<file path="src/rtl/mp_add_seq.sv">
// mp_add_seq: multi-precision add/subtract sequencer.
// One 32-bit adder stage is reused across WORDS cycles, LSW first, with the
// carry chained word to word. Subtraction is A + ~B + 1.
module mp_add_seq #(
    parameter int unsigned WORDS = 4
) (
    input  logic                  clk,
    input  logic                  rst,
    input  logic                  start,
    input  logic                  sub,
    input  logic [32*WORDS-1:0]   a_in,
    input  logic [32*WORDS-1:0]   b_in,
    output logic                  busy,
    output logic                  done,
    output logic [32*WORDS-1:0]   result,
    output logic                  cout,
    output logic                  ovf
);

    localparam int unsigned W    = 32 * WORDS;
    localparam int unsigned IDXW = $clog2(WORDS);

    typedef enum logic [1:0] {
        S_IDLE = 2'd0,
        S_RUN  = 2'd1,
        S_DONE = 2'd2
    } state_t;

    state_t           state_q, state_d;
    logic [W-1:0]     a_q, a_d;
    logic [W-1:0]     b_q, b_d;
    logic [W-1:0]     result_q, result_d;
    logic [IDXW-1:0]  idx_q, idx_d;
    logic             carry_q, carry_d;
    logic             cout_q, cout_d;
    logic             ovf_q, ovf_d;
    logic             busy_q, busy_d;
    logic             done_q, done_d;

    logic [IDXW+4:0]  off_c;
    logic [31:0]      word_a_c;
    logic [31:0]      word_b_c;
    logic [32:0]      sum_c;
    logic             last_c;

    // Single shared 32-bit adder on the currently selected word
    always_comb begin
        off_c    = {idx_q, 5'b0};
        word_a_c = 32'(a_q >> off_c);
        word_b_c = 32'(b_q >> off_c);
        sum_c    = {1'b0, word_a_c} + {1'b0, word_b_c} + 33'(carry_q);
        last_c   = (idx_q == IDXW'(WORDS - 1));
    end

    // State register
    always_ff @(posedge clk) begin
        if (rst) begin
            state_q <= S_IDLE;
        end else begin
            state_q <= state_d;
        end
    end

    // Next-state logic
    always_comb begin
        state_d = state_q;
        case (state_q)
            S_IDLE:  if (start) state_d = S_RUN;
            S_RUN:   if (last_c) state_d = S_DONE;
            S_DONE:  state_d = S_IDLE;
            default: state_d = S_IDLE;
        endcase
    end

    // Datapath and output next values
    always_comb begin
        a_d      = a_q;
        b_d      = b_q;
        result_d = result_q;
        idx_d    = idx_q;
        carry_d  = carry_q;
        cout_d   = cout_q;
        ovf_d    = ovf_q;
        case (state_q)
            S_IDLE: begin
                if (start) begin
                    a_d      = a_in;
                    b_d      = sub ? ~b_in : b_in;
                    carry_d  = sub;
                    idx_d    = '0;
                    result_d = '0;
                    cout_d   = 1'b0;
                    ovf_d    = 1'b0;
                end
            end
            S_RUN: begin
                result_d[off_c +: 32] = sum_c[31:0];
                carry_d               = sum_c[32];
                idx_d                 = idx_q + IDXW'(1);
                if (last_c) begin
                    // idx returns to 0 so it never exceeds WORDS-1
                    idx_d  = '0;
                    cout_d = sum_c[32];
                    ovf_d  = (a_q[W-1] == b_q[W-1]) && (sum_c[31] != a_q[W-1]);
                end
            end
            default: ;
        endcase
        busy_d = (state_d == S_RUN);
        done_d = (state_d == S_DONE);
    end

    // Datapath and output registers
    always_ff @(posedge clk) begin
        if (rst) begin
            a_q      <= '0;
            b_q      <= '0;
            result_q <= '0;
            idx_q    <= '0;
            carry_q  <= 1'b0;
            cout_q   <= 1'b0;
            ovf_q    <= 1'b0;
            busy_q   <= 1'b0;
            done_q   <= 1'b0;
        end else begin
            a_q      <= a_d;
            b_q      <= b_d;
            result_q <= result_d;
            idx_q    <= idx_d;
            carry_q  <= carry_d;
            cout_q   <= cout_d;
            ovf_q    <= ovf_d;
            busy_q   <= busy_d;
            done_q   <= done_d;
        end
    end

    assign busy   = busy_q;
    assign done   = done_q;
    assign result = result_q;
    assign cout   = cout_q;
    assign ovf    = ovf_q;

endmodule

</file>
<file path="config.mk">
export PLATFORM = asap7
export DESIGN_NAME = mp_add_seq
export DESIGN_NICKNAME = d
export VERILOG_FILES = /design/src/rtl/mp_add_seq.sv
export SDC_FILE = /design/constraint.sdc
export NUM_CORES = 1
export LEC_CHECK = 0
export BUFFER_PORTS_ARGS = -buffer_cell BUFx4_ASAP7_75t_R
export CAP_MARGIN = 30
export CORE_MARGIN = 0.75
export CORE_UTILIZATION = 50
export CORNER = BC
export CTS_BUF_LIST = BUFx8_ASAP7_75t_R
export DETAILED_ROUTE_END_ITERATION = 10
export GPL_TIMING_DRIVEN = 0
export PLACE_DENSITY = 0.78
export SLEW_MARGIN = 20
export SYNTH_ARGS = -nofsm -noshare
export SYNTH_HDL_FRONTEND = slang
export SYNTH_SLANG_ARGS = --single-unit
</file>
<file path="constraint.sdc">
# times in ps, capacitances in fF
create_clock -name clk -period 510 [get_ports clk]
set_input_delay 153 -clock clk [delete_from_list [all_inputs] [get_ports clk]]
set_output_delay 153 -clock clk [all_outputs]
set_load 2 [all_outputs]
</file>
==> results by group, run 1 <==
Status
  • Status: finished, final reports clean

Clocking
  • Clock Tree Buf Depth: 3
  • Clk Latency, worst-skew pair: 69 ps
  • Root buffer cell: BUFx8
  • Clock-pin slew on the worst setup and hold paths: 12 ps
  • Post-CTS setup buffer count: 0
  • CTS Buf Count: 47
  • CTS resizes: 0
  • H-Tree Depth: 2
  • Clock sinks: 391
  • CTS tree: built
  • Hold Buf Count CTS: 0

Die
  • Core area: 676.0 um2
  • I/O pins: 392
  • Initial Util: 50.34%
  • Die W: 27.59 um
  • Die Y: 27.59 um
  • Num rows: 96
  • Full die area: 761.1 um2

Power
  • Switching Share: 32.43%
  • P_int: 2313 uW
  • Sequential share of power: 39.1%
  • Comb power frac: 33.0%
  • Clock power share: 27.9%
  • PD cells: 8590 nW/um2
  • VDD IR max: 0.003096 V
  • P_sw: 1111 uW
  • Leak pwr: 0.2662 uW

Place
  • Place WS: 12.58 ps
  • Routability congestion estimate: 0.6780
  • DP HPWL: 8549 um
  • Port buffer count: 389

Global routing
  • First-pass GRT wire length: 14820 um
  • Number of global-route vias before repair: 24293
  • GRT overflow: 0
  • Total GRT Usage: 16.05%
  • Largest net degree at the start of global routing: 13

Timing
  • Fin crit period: 485.4 ps
  • Fmax achieved: 2060 MHz
  • Worst-margin pin slew: 129.9 ps
  • Slew HR: 59.41%
  • Final Skew: 6.497 ps
  • Period utilisation layout: 95.18%
  • Post-route setup slack: 24.60 ps
  • Final Hold Vio Count: 0
  • RSZ-0062 raised after global routing: no
  • Setup-failing EPs final: 0
  • Max Transition Viols Final: 0
  • Setup TNS: 0 ps

Setup path
  • Worst R2R Path Depth: 17
  • CP delay by family, top: buffers and inverters
  • Worst r2r src: idx_q[1]
  • Buffers and inverters on the worst path: 6
  • CP arrival: 549 ps
  • CP peak stage delay: 42 ps
  • Worst R2R End: result[94]
  • Slowest cell on crit path: BUFx2
  • WP data required: 573 ps
  • Worst Setup Start Kind: register
  • Cell mode on critical path: BUFx2
  • Setup CP Type: reg2reg
  • Critical Path End Type: register
  • Reg2reg setup slack: 25 ps
  • Crit path cell chain: BUFx6f > BUFx2 > BUFx2 > BUFx2 > OA211x2 > INVx1 > OA21x2 > FAx1 > FAx1 > INVx1 > OR3x1 > AND3x1 > OA211x2 > OR3x2 > AND5x1 > OR3x1 > AO32x1
  • Max FO, Critical Path: 19

Logic synthesis
  • Synth Area per Inst: 0.1344 um2
  • Netlist cell types: 49
  • Register area share after synthesis: 33.50%
  • Most area-hungry cell type in the Yosys netlist: DFFHQNx1
  • Main synth FF type: DFFHQNx1
  • Synth top cells by count: DFFHQNx1, NAND2x1, OA211x2, INVx1, BUFx2
  • Yosys warns: 1
  • Cells after Synth: 2532
  • Top cell type's share of synthesized area: 33.50%
  • Cell with the most instances after synthesis: DFFHQNx1
  • Cell area after synthesis: 340.3 um2
  • Async SR Flop Fraction: 0%
  • Number of nets produced by synthesis: 2794
  • Synth top area cells: DFFHQNx1, OA211x2, NAND2x1, XOR2x2, AO211x2
  • Flops & latches, synth: 391

Detailed routing
  • Via density: 8.416
  • Initial DRC count: 761
  • Post-DR wirelength/cell: 3.235 um
  • Routed WL: 10500 um
  • DRC: 0
  • Drt first pass iters: 4
  • Antenna-violating nets left: 0
  • Via Count: 27317

Job
  • Max_cap viols: 0

Finish
  • Fin nets: 3231
  • Share of layout cells above drive strength 1: 49.98%
  • ANT cells: 0
  • Filler cells: 3378
  • Synth-to-Final Area Change: 17.13%

Min path
  • Hold Startpoint: result[120]
  • WHS Path Cells: 1
  • WHS Endpoint: result[120]
  • Hold WC Path Type: reg2reg
==> worst reg2reg max path, stage by stage (launching register included) <==
cell and delay, ps:
DFFHQNx1 37, BUFx6f 17, BUFx2 31, BUFx2 44, BUFx2 46, OA211x2 35, INVx1 7, OA21x2 19
FAx1 24, FAx1 31, INVx1 10, OR3x1 25, AND3x1 16, OA211x2 27, OR3x2 36, AND5x1 24
OR3x1 27, AO32x1 27
==> metal layers <==
| metal | wire, um | global-route usage (%) | part of all wire (%) |
|---|---|---|---|
| M2 | 3444 | 35.58 | 33 |
| M3 | 5012 | 32.65 | 48 |
| M4 | 1486 | 4.847 | 14 |
| M5 | 529 | 5.175 | 5.0 |
| M6 | 18 | 0 | 0.17 |
| M7 | 11 | 0.1462 | 0.10 |
==> worst max path at each step <==
stage | from | end | slack (ps) | cells after the start
floorplan | idx_q[1] | result[30] | 84 | 18
global placement | idx_q[1] | result[30] | 17 | 18
detailed placement | idx_q[1] | result[94] | 13 | 18
CTS | idx_q[1] | result[94] | 16 | 18
global route | idx_q[1] | result[94] | 9 | 17
finish | idx_q[1] | result[94] | 25 | 17
==> cells by family after synthesis <==
logic type,count (synthesis),synth area share [%]
AND/OR/NAND/NOR,771,20.21
AO/OA/AOI/OAI,747,29.48
buffers and inverters,421,7.498
flip-flops,391,33.50
XOR/XNOR,172,8.111
adder cells (fa/ha/maj),30,1.200
==> cell type report <==
| type | count | area [um2] | share of cell area, % |
|---|---|---|---|
| buffer | 203 | 15.91 | 3.991 |
| clock buffer | 55 | 9.623 | 2.414 |
| clock inverter | 30 | 1.997 | 0.5012 |
| inverter | 217 | 9.535 | 2.392 |
| multi-input combinational | 1720 | 200.8 | 50.37 |
| sequential | 391 | 114.0 | 28.61 |
| tap | 241 | 7.028 | 1.763 |
| timing repair buffer | 389 | 39.70 | 9.961 |
==> per-stage QoR <==
step	std cells	hold WS [ps]	utilization (%)	area, um2	total power, uW
finish	3246	36.87	58.96	398.6	3424
global route	3246	37.19	58.96	398.6	3483
CTS	3247	36.52	58.97	398.6	3398
detailed placement	3162	36.20	57.25	387.0	2482
global placement	3162	35.19	57.25	387.0	2469
floorplan	2532	34.02	-	340.3	2224
==> sequential cells by signal, indices dropped and copies added (netlist names) <==
| name | count |
|---|---|
| a_q | 128 |
| b_q | 128 |
| carry_q | 1 |
| cout | 1 |
| idx_q | 2 |
| ovf | 1 |
| result | 128 |
| state_q | 2 |
==> layout by cell type (no fill, tap or decap), types with 13 or more instances in the layout <==
cell type	n
DFFHQNx1	391
BUFx4	389
NAND2x1	384
OA211x2	335
INVx1	231
BUFx2	173
XOR2x2	115
AND2x2	94
OR3x1	93
AOI21x1	74
OR2x2	63
AO211x2	62
NOR2x1	58
XNOR2x2	56
BUFx8	55
AOI211x1	44
AO21x1	42
OA21x2	34
AND3x1	30
AO22x1	29
MAJx2	28
AO32x1	25
AND4x1	21
BUFx3	19
AOI22x1	16
AO221x1	16
AO31x2	16
OA22x2	13
==> power groups by stage <==
stage                     clock network [uW]  registers, uW  logic (uW)
after floorplan                            0           1350         869
after global placement                     0           1370        1100
after detailed placement                   0           1370        1110
after CTS                                947           1340        1110
after global routing                     985           1340        1160
final                                    956           1340        1130
(Power assumes the default switching activity.)
==> inputs of run 2 (changes only) <==
- BUFFER_PORTS_ARGS: -buffer_cell BUFx4_ASAP7_75t_R -> unset
- DONT_BUFFER_PORTS: unset -> 1
- PLACE_DENSITY: 0.78 -> 0.73
==> results by group, run 2 (synthesis results as in run 1) <==
Status
  • Status: finished, final reports clean

Setup path
  • Reg2reg setup slack: 8 ps
  • Max FO, Critical Path: 10
  • Worst R2R Path Depth: 18
  • Critical Path End Type: register
  • CP arrival: 566 ps
  • Setup CP Type: reg2reg
  • WP data required: 574 ps
  • Worst Setup Start Kind: register

Global routing
  • M2 Resource Use GR: 33.43%
  • First-pass GRT wire length: 14540 um
  • Number of global-route vias before repair: 22469
  • Grt M4 use: 7.291%
  • GRT overflow: 0
  • M3 Use GR: 32.10%
  • GR peak layer: M2
  • Largest net degree at the start of global routing: 13
  • Total GRT Usage: 15.99%

Detailed routing
  • DRC: 0
  • Antenna-violating nets left: 0
  • Via Count: 25369
  • Post-DR wirelength/cell: 3.687 um
  • Drt first pass iters: 4
  • Routed WL: 10530 um
  • Via density: 8.883
  • Initial DRC count: 687

Timing
  • Period utilisation layout: 98.36%
  • Final Hold Vio Count: 0
  • Post-route setup slack: 8.357 ps
  • Setup TNS: 0 ps
  • RSZ-0062 raised after global routing: no
  • Fin crit period: 501.6 ps
  • Hold_ws: 38.25 ps
  • Final Skew: 6.120 ps
  • Fmax achieved: 1993 MHz
  • Worst-margin pin slew: 138.7 ps
  • Slew HR: 56.66%
  • Max Transition Viols Final: 0
  • Setup-failing EPs final: 0

Power
  • Total power: 3314 uW
  • PD cells: 9247 nW/um2
  • VDD IR max: 0.002837 V
  • Leak pwr: 0.2328 uW

Finish
  • Share of layout cells above drive strength 1: 42.45%
  • Most common cell after layout, fill and taps aside: DFFHQNx1
  • Filler cells: 3430
  • Fin nets: 2843
  • ANT cells: 0
  • Most frequent cells in the layout: DFFHQNx1, NAND2x1, OA211x2, INVx1, BUFx2
  • Synth-to-Final Area Change: 5.334%

Min path
  • WHS Path Cells: 1
  • Hold WC Path Type: reg2reg

Clocking
  • H-Tree Depth: 2
  • Clock-pin slew on the worst setup and hold paths: 12 ps
  • Clk Latency, worst-skew pair: 70 ps
  • CTS tree: built
  • CTS resizes: 0
  • Root buffer cell: BUFx8
  • Hold Buf Count CTS: 0
  • Post-CTS setup buffer count: 0
  • Clock sinks: 391
  • CTS Buf Count: 47
  • Clock Tree Buf Depth: 3

Place
  • Port buffer count: 0
  • DP HPWL: 8454 um
  • Place WS: 14.97 ps
  • Routability congestion estimate: 0.6534

Die
  • Full die area: 761.1 um2
  • Initial Util: 50.34%
  • Die Y: 27.59 um
  • Num rows: 96
  • Core area: 676.0 um2
  • I/O pins: 392
  • Die W: 27.59 um

Job
  • Max_cap viols: 0
-- run 2: cell count changes in the layout (fill, tap and decap cells not counted), sizes merged --
cell / previous run / this run
BUF: 647 / 259
CKINVDC: 1 / 0
INV: 246 / 245
-- run 2: worst max-delay path: stages, from the launching register on --
cell and delay [ps]:
DFFHQNx1 37, BUFx6f 18, BUFx2 29, BUFx2 37
BUFx2 34, BUFx2 30, OA211x2 33, INVx1 6
OA21x2 18, FAx1 24, FAx1 31, INVx1 11
OR3x1 25, AND3x1 16, OA211x2 28, OR3x2 36
AND5x1 22, OR3x1 26, AO32x1 26
-- run 2: worst paths after layout --
path	from	endpoint
hold / removal	result[118]	result[118]
setup / recovery	idx_q[1]	result[62]
hold reg to reg	result[118]	result[118]
setup reg to reg	idx_q[1]	result[62]
-- run 2: metal layers --
metal | up-vias | routed length, um
M1 | 8939 | -
M2 | 13707 | 3411
M3 | 2296 | 4970
M4 | 423 | 1566
M5 | 4 | 578
M6 | 0 | 3
M7 | - | 0
-- run 2: layout make-up --
cell class                      instances  area (um2)  area share (%)
Buffer                                204       15.98           4.458
Clock buffer                           55       9.623           2.685
Clock inverter                         28       1.502          0.4190
Inverter                              217       9.535           2.660
Multi-Input combinational cell       1720       200.8           56.01
Sequential cell                       391       114.0           31.81
Tap cell                              241       7.028           1.961
-- run 2: per-stage QoR --
stage	area [um2]	cells	utilization, %
2_1_floorplan	340.3	2532	-
3_3_place_gp	347.3	2773	51.38
3_5_place_dp	347.3	2773	51.38
4_1_cts	358.4	2856	53.02
5_1_grt	358.4	2856	53.02
6_report	358.4	2856	53.02
-- run 2: where the power goes --
group | total (uW) | internal (uW) | switching [uW] | leakage (uW)
logic | 1030 | 460 | 570 | 0.160
registers | 1340 | 1270 | 70.8 | 0.0634
clock network | 944 | 501 | 443 | 0.00914
==> inputs of run 3 (changes only) <==
- PLACE_DENSITY: 0.73 -> 0.68
==> results by group, run 3 (synthesis results as in run 1) <==
Status
  • Status: finished, final reports clean

Detailed routing
  • Antenna-violating nets left: 0
  • Routed WL: 10570 um
  • Drt first pass iters: 4
  • DRC: 0
  • Initial DRC count: 730
  • Post-DR wirelength/cell: 3.707 um
  • Via density: 8.803
  • WL M4: 1371 um
  • M3 WL: 4950 um
  • Via Count: 25105
  • WL M2: 3548 um

Clocking
  • Clock-pin slew on the worst setup and hold paths: 13 ps
  • CTS Buf Count: 46
  • Clk Latency, worst-skew pair: 68 ps
  • Hold Buf Count CTS: 0
  • CTS resizes: 0
  • Root buffer cell: BUFx8
  • Clock Tree Buf Depth: 3
  • CTS tree: built
  • Clock sinks: 391
  • Post-CTS setup buffer count: 0
  • H-Tree Depth: 2

Power
  • VDD IR max: 0.002863 V
  • Leak pwr: 0.2323 uW
  • PD cells: 9178 nW/um2

Setup path
  • Setup CP Type: reg2reg
  • Max FO, Critical Path: 19
  • CP arrival: 557 ps
  • WP data required: 573 ps
  • Critical Path End Type: register
  • Worst Setup Start Kind: register

Global routing
  • GRT overflow: 0
  • First-pass GRT wire length: 14610 um
  • Largest net degree at the start of global routing: 12
  • Number of global-route vias before repair: 22399
  • Total GRT Usage: 16.13%

Die
  • Full die area: 761.1 um2
  • Core area: 676.0 um2
  • Die W: 27.59 um
  • Die Y: 27.59 um
  • I/O pins: 392
  • Num rows: 96
  • Initial Util: 50.34%

Place
  • Port buffer count: 0
  • DP HPWL: 8504 um
  • Placed cells: 2773
  • Routability congestion estimate: 0.6528

Finish
  • Register area: 114.0 um2
  • Fin nets: 2841
  • Most frequent cells in the layout: DFFHQNx1, NAND2x1, OA211x2, INVx1, BUFx2
  • Filler cells: 3533
  • Synth-to-Final Area Change: 5.180%
  • Area of the multi-input gates: 200.8 um2
  • Most common cell after layout, fill and taps aside: DFFHQNx1
  • ANT cells: 0
  • Finished Layout Cells: 2852
  • Share of layout cells above drive strength 1: 42.40%

Timing
  • Setup-failing EPs final: 0
  • Period utilisation layout: 96.85%
  • Max Transition Viols Final: 0
  • Setup TNS: 0 ps
  • Slew HR: 60.59%
  • Worst-margin pin slew: 126.1 ps
  • Fin crit period: 493.9 ps
  • Final Hold Vio Count: 0
  • RSZ-0062 raised after global routing: no
  • Final Skew: 5.168 ps
  • Fmax achieved: 2025 MHz

Min path
  • Hold WC Path Type: reg2reg

Job
  • Max_cap viols: 0
## run 3: changes by cell type in the layout (fill, tap and decap cells not counted)
| cell | before | now |
|---|---|---|
| BUFx8 | 55 | 53 |
| INVx4 | 2 | 1 |
| INVx3 | 6 | 4 |
| BUFx2 | 174 | 173 |
| INVx2 | 4 | 7 |
| INVx1 | 233 | 232 |
## run 3: per-stage QoR
step / util (%) / hold WS (ps) / total power, uW / area [um2] / setup WS [ps]
after global placement: 51.38 / 35.54 / 2379 / 347.3 / 4.509
final: 52.94 / 37.35 / 3285 / 357.9 / 16.08
after floorplan: - / 34.02 / 2224 / 340.3 / 84.36
after global routing: 52.94 / 38.71 / 3354 / 357.9 / 0.1888
after detailed placement: 51.38 / 36.89 / 2387 / 347.3 / 4.342
after CTS: 52.95 / 37.22 / 3270 / 358.0 / 6.657
## run 3: layer usage
metal  GRT usage, %  part of all wire (%)  up-vias
M1                -                     -     8932
M2            34.08                    34    13728
M3            32.30                    47     2026
M4            6.198                    13      411
M5            6.469                   6.6        8
M6                0                0.0095        0
M7                0                     0        -
## run 3: area by class of cell
type | instances | area share (%)
plain buffers | 203 | 4.444
multi-input cells | 1720 | 56.09
inverters | 217 | 2.664
well taps | 241 | 1.963
clock buffers | 53 | 2.591
flip-flops and latches | 391 | 31.85
clock inverters | 27 | 0.3911
## run 3: critical path, stage by stage, from the launching register on
cell and delay [ps]:
DFFHQNx1 38, BUFx6f 18, BUFx2 39, BUFx2 38
BUFx2 32, OA211x2 34, INVx1 6, OA21x2 18
FAx1 24, FAx1 32, INVx1 10, OR3x1 25
AND3x1 15, OA211x2 28, OR3x2 36, AND5x1 22
OR3x1 30, AO32x1 28
## run 3: power by group
group | internal [uW] | leakage, uW | switching [uW]
clock network | 482 | 0.00875 | 433
registers | 1270 | 0.0634 | 70.5
logic | 460 | 0.160 | 570
total | 2210 | 0.232 | 1070
## run 3: path summary, 6_finish.rpt
check / from / endpoint / slack, ps / cells after the start
min reg2reg: result[98] / result[98] / 37 / 1
max: idx_q[1] / result[62] / 16 / 17
min: result[98] / result[98] / 37 / 1
max reg2reg: idx_q[1] / result[62] / 16 / 17
